[src/rtl/bram_port_arbiter.sv]
// Two-requester arbiter for one block-RAM port: whole-burst round-robin grants,
// forced hand-over after MAX_BURST beats, and a tag pipeline that steers read data.
module bram_port_arbiter #(
    parameter int ADDR_W    = 12,
    parameter int DATA_W    = 8,
    parameter int RD_LAT    = 2,   // must be >= 2
    parameter int MAX_BURST = 16
) (
    input  logic              clk,
    input  logic              reset_in,
    input  logic              req0,
    input  logic              req1,
    input  logic              wr0,
    input  logic              wr1,
    input  logic [ADDR_W-1:0] addr0,
    input  logic [ADDR_W-1:0] addr1,
    input  logic [DATA_W-1:0] wdata0,
    input  logic [DATA_W-1:0] wdata1,
    input  logic              last0,
    input  logic              last1,
    output logic              ack0,
    output logic              ack1,
    output logic [DATA_W-1:0] rdata,
    output logic              rvalid0,
    output logic              rvalid1,
    output logic              bram_en,
    output logic              bram_we,
    output logic              bram_regce,
    output logic [ADDR_W-1:0] bram_addr,
    output logic [DATA_W-1:0] bram_din,
    input  logic [DATA_W-1:0] bram_dout
);

    localparam int CNT_W = (MAX_BURST > 1) ? $clog2(MAX_BURST) : 1;
    localparam logic [CNT_W-1:0] CNT_LAST = CNT_W'(MAX_BURST - 1);

    typedef enum logic [1:0] {
        IDLE = 2'd0,
        OWN0 = 2'd1,
        OWN1 = 2'd2
    } state_t;

    state_t             r_state;
    logic               r_prio;
    logic [CNT_W-1:0]   r_beat_cnt;

    logic               w_own1;
    logic               w_ack;
    logic               w_wr;
    logic               w_last;
    logic               w_req_own;
    logic               w_req_oth;
    logic [ADDR_W-1:0]  w_addr;
    logic [DATA_W-1:0]  w_wdata;
    state_t             w_other_state;

    logic               r_bram_en;
    logic               r_bram_we;
    logic               r_issue_own;
    logic [ADDR_W-1:0]  r_bram_addr;
    logic [DATA_W-1:0]  r_bram_din;
    logic [RD_LAT-1:0]  r_tag_vld;
    logic [RD_LAT-1:0]  r_tag_own;

    assign w_own1        = (r_state == OWN1);
    assign ack0          = (r_state == OWN0) & req0;
    assign ack1          = w_own1 & req1;
    assign w_ack         = ack0 | ack1;
    assign w_wr          = w_own1 ? wr1    : wr0;
    assign w_last        = w_own1 ? last1  : last0;
    assign w_addr        = w_own1 ? addr1  : addr0;
    assign w_wdata       = w_own1 ? wdata1 : wdata0;
    assign w_req_own     = w_own1 ? req1   : req0;
    assign w_req_oth     = w_own1 ? req0   : req1;
    assign w_other_state = w_own1 ? OWN0   : OWN1;

    always_ff @(posedge clk or negedge reset_in) begin
        if (!reset_in) begin
            r_state    <= IDLE;
            r_prio     <= 1'b0;
            r_beat_cnt <= '0;
        end else begin
            case (r_state)
                IDLE: begin
                    r_beat_cnt <= '0;
                    if (req0 && req1) begin
                        r_state <= r_prio ? OWN1 : OWN0;
                    end else if (req0) begin
                        r_state <= OWN0;
                    end else if (req1) begin
                        r_state <= OWN1;
                    end
                end
                OWN0, OWN1: begin
                    // A dropped req ends the burst just like last does.
                    if (!w_req_own || w_last) begin
                        r_prio     <= ~w_own1;
                        r_state    <= w_req_oth ? w_other_state : IDLE;
                        r_beat_cnt <= '0;
                    end else if (r_beat_cnt == CNT_LAST && w_req_oth) begin
                        r_prio     <= ~w_own1;
                        r_state    <= w_other_state;
                        r_beat_cnt <= '0;
                    end else begin
                        r_beat_cnt <= r_beat_cnt + 1'b1;
                    end
                end
                default: begin
                    r_state    <= IDLE;
                    r_beat_cnt <= '0;
                end
            endcase
        end
    end

    always_ff @(posedge clk or negedge reset_in) begin
        if (!reset_in) begin
            r_bram_en   <= 1'b0;
            r_bram_we   <= 1'b0;
            r_issue_own <= 1'b0;
            r_bram_addr <= '0;
            r_bram_din  <= '0;
            r_tag_vld   <= '0;
            r_tag_own   <= '0;
        end else begin
            r_bram_en <= w_ack;
            r_bram_we <= w_ack & w_wr;
            if (w_ack) begin
                r_issue_own <= w_own1;
                r_bram_addr <= w_addr;
                r_bram_din  <= w_wdata;
            end
            // Owner tag travels with the beat, so later ownership changes cannot misroute it.
            r_tag_vld <= {r_tag_vld[RD_LAT-2:0], r_bram_en & ~r_bram_we};
            r_tag_own <= {r_tag_own[RD_LAT-2:0], r_issue_own};
        end
    end

    assign bram_en    = r_bram_en;
    assign bram_we    = r_bram_we;
    assign bram_addr  = r_bram_addr;
    assign bram_din   = r_bram_din;
    assign bram_regce = r_tag_vld[RD_LAT-2];
    assign rvalid0    = r_tag_vld[RD_LAT-1] & ~r_tag_own[RD_LAT-1];
    assign rvalid1    = r_tag_vld[RD_LAT-1] &  r_tag_own[RD_LAT-1];
    assign rdata      = reset_in ? bram_dout : '0;

endmodule

[config.mk]
export PLATFORM = ihp-sg13g2
export DESIGN_NAME = bram_port_arbiter
export DESIGN_NICKNAME = d
export VERILOG_FILES = /design/src/rtl/bram_port_arbiter.sv
export SDC_FILE = /design/constraint.sdc
export NUM_CORES = 1
export LEC_CHECK = 0
export BUFFER_PORTS_ARGS = -buffer_cell sg13g2_buf_1
export CAP_MARGIN = 40
export CORE_MARGIN = 20
export CORE_UTILIZATION = 45
export CTS_BUF_LIST = sg13g2_buf_8
export DETAILED_ROUTE_END_ITERATION = 7
export GPL_ROUTABILITY_DRIVEN = 0
export PLACE_DENSITY = 0.78
export SYNTH_ARGS = -nofsm -noshare
export SYNTH_HDL_FRONTEND = slang
export SYNTH_SLANG_ARGS = --single-unit
[constraint.sdc]
create_clock -name clk -period 1.65 [get_ports clk]
set_input_delay 0.165 -clock clk [delete_from_list [all_inputs] [get_ports clk]]
set_output_delay 0.165 -clock clk [all_outputs]
set_load 0.01 [all_outputs]
==> run summary, run 1 <==
outcome: completed
antenna-violating nets left: 0
DRT Pass-1 Iters: 3
worst flop-to-flop path startpoint: r_state[0]$_DFFE_PN0P_
core area: 6630 sq um
via density per instance: 5.016
Achievable Freq: 0.7719 GHz
critical path arrival: 1.35 ns
CP max FO: 8
Seq cells post-synth: 34
Mean Syn Cell Area: 22.65 sq um
die area: 15360 sq um
I/O Pins: 91
root buffer cell: buf_8
setup ws final: 0.3544 ns
RSZ-0062 raised after global routing: no
Worst VDD drop: 4365 uV
die width: 124.0 um
Worst Path Required: 1.70 ns
R2R Setup Slk: 0.35 ns
H-tree depth: 3
Slew HR: 90.67%
Metal4 WL post-DR: 8 um
worst setup path class: flip-flop to flip-flop
Mapped Cells: 140
WHS: 0.1939 ns
via count: 1259
Post-CTS Setup Bufs: 0
Worst setup EP type: flip-flop
most frequent cell after synthesis: mux2_1
worst setup path startpoint: r_state[0]$_DFFE_PN0P_
final core occ: 60.02%
share of layout cells above drive strength 1: 6.773%
max-cap violations: 0
largest net degree at the start of global routing: 9
largest cells by area after synthesis: dfrbpq_1, mux2_1, buf_16
Hold Crit Start: r_tag_own[0]$_DFF_PN0_
Resized cells post-CTS: 0
routed wl Metal3: 3212 um
# diodes: 0
final instance area: 3979 sq um
largest area contributor in the netlist: dfrbpq_1
Routed WL: 6452 um
GRT Util Overall: 5.833%
count of final hold-check violations: 0
row count: 21
Port Buffer Count: 90
pins over their fanout limit: 0
placed instance count: 236
Final setup viols: 0
clock slew at reported path FFs: 0.03 ns
Worst-Skew Late Latency: 0.17 ns
leakage power: 190.9 nW
global-route wire length before repair: 9532 um
Metal2 wire length: 3231 um
Worst Max-Slew Pin Slew: 0.2339 ns
initial antenna violation count: 0
vias in the first global route: 1360
worst reg2reg path depth: 5
Post-Syn Nets: 196
register area share after synthesis: 52.52%
FF-to-FF End: bram_addr[5]$_DFFE_PN0P_
Finished Layout Cells: 251
Worst setup SP type: flip-flop
P per Cell Area: 841.4 nW/um^2
CTS max path bufs: 2
top cell type's share of synthesized area: 52.52%
cts hold-fix bufs: 0
warnings from Yosys: 1
Netlist cell types: 23
Remaining DRCs: 0
Routed WL per cell: 25.71 um
P&R area growth vs syn: 25.46%
dpl ws: 0.3489 ns
Syn Std Cell Area: 3172 sq um
Nets: 303
die height: 124.0 um
tap cells: 0
fill cell count: 345
Iteration-0 DRC Markers: 52
dpl hpwl: 5496 um
DP Area: 3734 sq um
final setup skew: 0.001805 ns
CTS Buf Count: 9
clock tree from TritonCTS: built
setup TNS: 0 ns
hold path depth: 0
Worst Hold Class: flip-flop to flip-flop
Tcrit/Tclk final: 78.52%
Pwr Total: 3.348 mW
fin. max-slew vios: 0
GRT overflow: 0
CTS sink cnt: 34
Min-Delay Endpoint: r_tag_own[1]$_DFF_PN0_
Final Critical Period: 1.296 ns
initial core utilization: 47.84%
dominant synthesized flop cell: dfrbpq_1
Commonest cells post-synth: mux2_1, dfrbpq_1, and2_1
==> cell families after synthesis <==
kind of cell / count (synthesis) / share of synthesized area [%]
mux: 44 / 25.29
flops: 34 / 52.52
xor+xnor: 3 / 1.373
simple gates: 32 / 9.382
compound gates: 16 / 4.975
buf+inv: 11 / 6.465
==> power by group <==
group,total [mW],switching [mW],internal (mW)
clock network,0.641,0.230,0.410
logic,0.973,0.410,0.563
registers,1.73,0.130,1.60
==> cell usage in the layout, fill, tap and decap left out, types with 3 or more instances in the layout <==
cell type  Yosys  routed
dfrbpq_1      34      34
buf_1          0     102
nor2_1         5       5
nor2b_1        3       3
inv_1          5      11
buf_8          1       9
nor2b_2        3       3
nand3_1        3       3
o21ai_1       10      10
and2_1        13      13
mux2_1        42      42
==> worst max-delay path, cell delays in order (launching register included) <==
cell and delay (ns):
dfrbpq_1 0.26, nand2b_2 0.14, buf_1 0.19, buf_1 0.26, mux2_1 0.22, mux2_1 0.11
==> state kept, by name (all words and copies together) (netlist names) <==
name and cells:
bram_addr 12, bram_en 1, bram_din 8, r_tag_vld 2, bram_we 1, r_state 2
r_beat_cnt 4, r_issue_own 1, r_prio 1, r_tag_own 2
==> worst max-delay path by stage <==
stage / end
2_1_floorplan: bram_addr[0]$_DFFE_PN0P_
3_3_place_gp: bram_din[6]$_DFFE_PN0P_
3_5_place_dp: bram_addr[5]$_DFFE_PN0P_
4_1_cts: bram_addr[5]$_DFFE_PN0P_
5_1_grt: bram_din[6]$_DFFE_PN0P_
6_report: bram_addr[5]$_DFFE_PN0P_
==> routing by layer <==
metal   GRT usage, %  up-vias  share of wire, %
Metal4             0        0              0.12
Metal5             0        -                 0
Metal3         10.51        4                50
Metal2         13.10      523                50
Metal1             -      732                 -
==> final cells by class <==
class | count | area [sq um] | area share, %
inverter | 5 | 27.22 | 0.6840
timing repair buffer | 102 | 740.3 | 18.60
clock buffer | 9 | 212.3 | 5.335
sequential | 34 | 1666 | 41.86
multi-input combinational | 95 | 1301 | 32.69
clock inverter | 6 | 32.66 | 0.8208
(Power assumes the default switching activity.)
==> inputs of run 2 (changes only) <==
clock period = 1.3 ns   (was 1.65 ns; I/O delays follow)
==> run 2 against run 1 <==
Maximum frequency increased by 10%; setup slack worse by 0.23 ns; routed wire length increased by 2.0%; power increased by 27%; clock power up 27%; count of clock-buffer cells in the layout unchanged; sequential share of layout area is 0.23 points lower; critical path depth unchanged; worst hold slack gained 0.0048 ns; clock skew up 0.0015 ns; sequential power rose by 27%; final cell count up 0.80%; critical path type unchanged; largest cell class unchanged; largest power group unchanged.
==> run summary, run 2 (synthesis results as in run 1) <==
most frequent cells in the layout: buf_1, mux2_1, dfrbpq_1
cts hold-fix bufs: 0
dpl hpwl: 5629 um
placed instance count: 238
Resized cells post-CTS: 0
pins over their fanout limit: 0
I/O Pins: 91
H-tree depth: 3
fill cell count: 350
CTS max path bufs: 2
clock tree from TritonCTS: built
CTS Buf Count: 9
die area: 15360 sq um
CTS sink cnt: 34
global-route wire length before repair: 9871 um
max FFs per register: 12
DRT Pass-1 Iters: 4
P&R area growth vs syn: 26.14%
final setup skew: 0.003313 ns
leakage power: 189.0 nW
share of layout cells above drive strength 1: 8.300%
Metal4 WL post-DR: 97 um
Remaining DRCs: 0
setup TNS: 0 ns
largest net degree at the start of global routing: 9
clock slew at reported path FFs: 0.03 ns
Worst setup EP type: flip-flop
Worst Hold Class: flip-flop to flip-flop
initial antenna violation count: 0
initial core utilization: 47.84%
Worst setup SP type: flip-flop
Final setup viols: 0
# diodes: 0
outcome: completed
Routed WL: 6578 um
vias in the first global route: 1422
tap cells: 0
routed wl Metal3: 3079 um
CP max FO: 8
worst setup path class: flip-flop to flip-flop
max-cap violations: 0
via count: 1320
GRT overflow: 0
Worst-Skew Late Latency: 0.17 ns
GRT Util Overall: 6.003%
critical path arrival: 1.22 ns
Worst Max-Slew Pin Slew: 0.2210 ns
Nets: 305
most common cell after layout, fill and taps aside: buf_1
WHS: 0.1987 ns
count of final hold-check violations: 0
Metal2 wire length: 3397 um
Slew HR: 91.19%
Routed WL per cell: 26.00 um
FF+latch area: 1666 sq um
Finished Layout Cells: 253
root buffer cell: buf_8
fin. max-slew vios: 0
Achievable Freq: 0.8498 GHz
die height: 124.0 um
Tcrit/Tclk final: 90.52%
Port Buffer Count: 90
via density per instance: 5.217
P per Cell Area: 1064 nW/um^2
Worst VDD drop: 9229 uV
Final Critical Period: 1.177 ns
Worst Path Required: 1.35 ns
antenna-violating nets left: 0
RSZ-0062 raised after global routing: no
row count: 21
Post-CTS Setup Bufs: 0
die width: 124.0 um
area of the multi-input gates: 1301 sq um
Iteration-0 DRC Markers: 42
final core occ: 60.34%
core area: 6630 sq um
## run 2: changes by cell type in the layout (fill, tap and decap cells not counted)
cell   change
buf_2      +4
buf_1      -2
## run 2: per-layer routing
layer | global-route usage, % | share of wire [%]
Metal3 | 9.984 | 47
Metal5 | 0 | 0.061
Metal2 | 14.58 | 52
Metal4 | 0 | 1.5
## run 2: cell type report
type,instances,share of cell area (%)
multi-input cells,95,32.52
clock inverters,6,0.8163
repair buffers,104,19.05
clock buffers,9,5.306
flip-flops and latches,34,41.63
inverters,5,0.6803
## run 2: worst paths after layout
kind	to	slack [ns]	cells after the start	from
min reg2reg	r_tag_own[1]$_DFF_PN0_	0.20	0	r_tag_own[0]$_DFF_PN0_
max reg2reg	bram_addr[5]$_DFFE_PN0P_	0.12	5	r_state[0]$_DFFE_PN0P_
min	r_tag_own[1]$_DFF_PN0_	0.20	0	r_tag_own[0]$_DFF_PN0_
max	bram_addr[5]$_DFFE_PN0P_	0.12	5	r_state[0]$_DFFE_PN0P_
min in group asynchronous	r_state[1]$_DFFE_PN0P_	0.27	1	reset_in
max in group asynchronous	bram_din[5]$_DFFE_PN0P_	0.70	3	reset_in
## run 2: per-stage QoR
stage,instance area [sq um],total power [mW],setup slack (ns)
after global routing,4001,4.470,0.06379
after global placement,3756,3.457,0.1614
final,4001,4.258,0.1232
after detailed placement,3756,3.489,0.1184
after CTS,4001,4.307,0.1205
after floorplan,3172,3.238,0.2917
## run 2: where the power goes
| part | total (mW) | switching, mW | internal (mW) |
|---|---|---|---|
| clock | 0.811 | 0.290 | 0.521 |
| sequential | 2.20 | 0.162 | 2.04 |
| combinational | 1.25 | 0.527 | 0.722 |
## run 2: worst max-delay path, stage by stage (launching register included)
cell      delay [ns]
dfrbpq_1        0.25
nor2b_2         0.17
and2_1          0.11
or2_1           0.11
buf_1           0.21
mux2_1          0.21
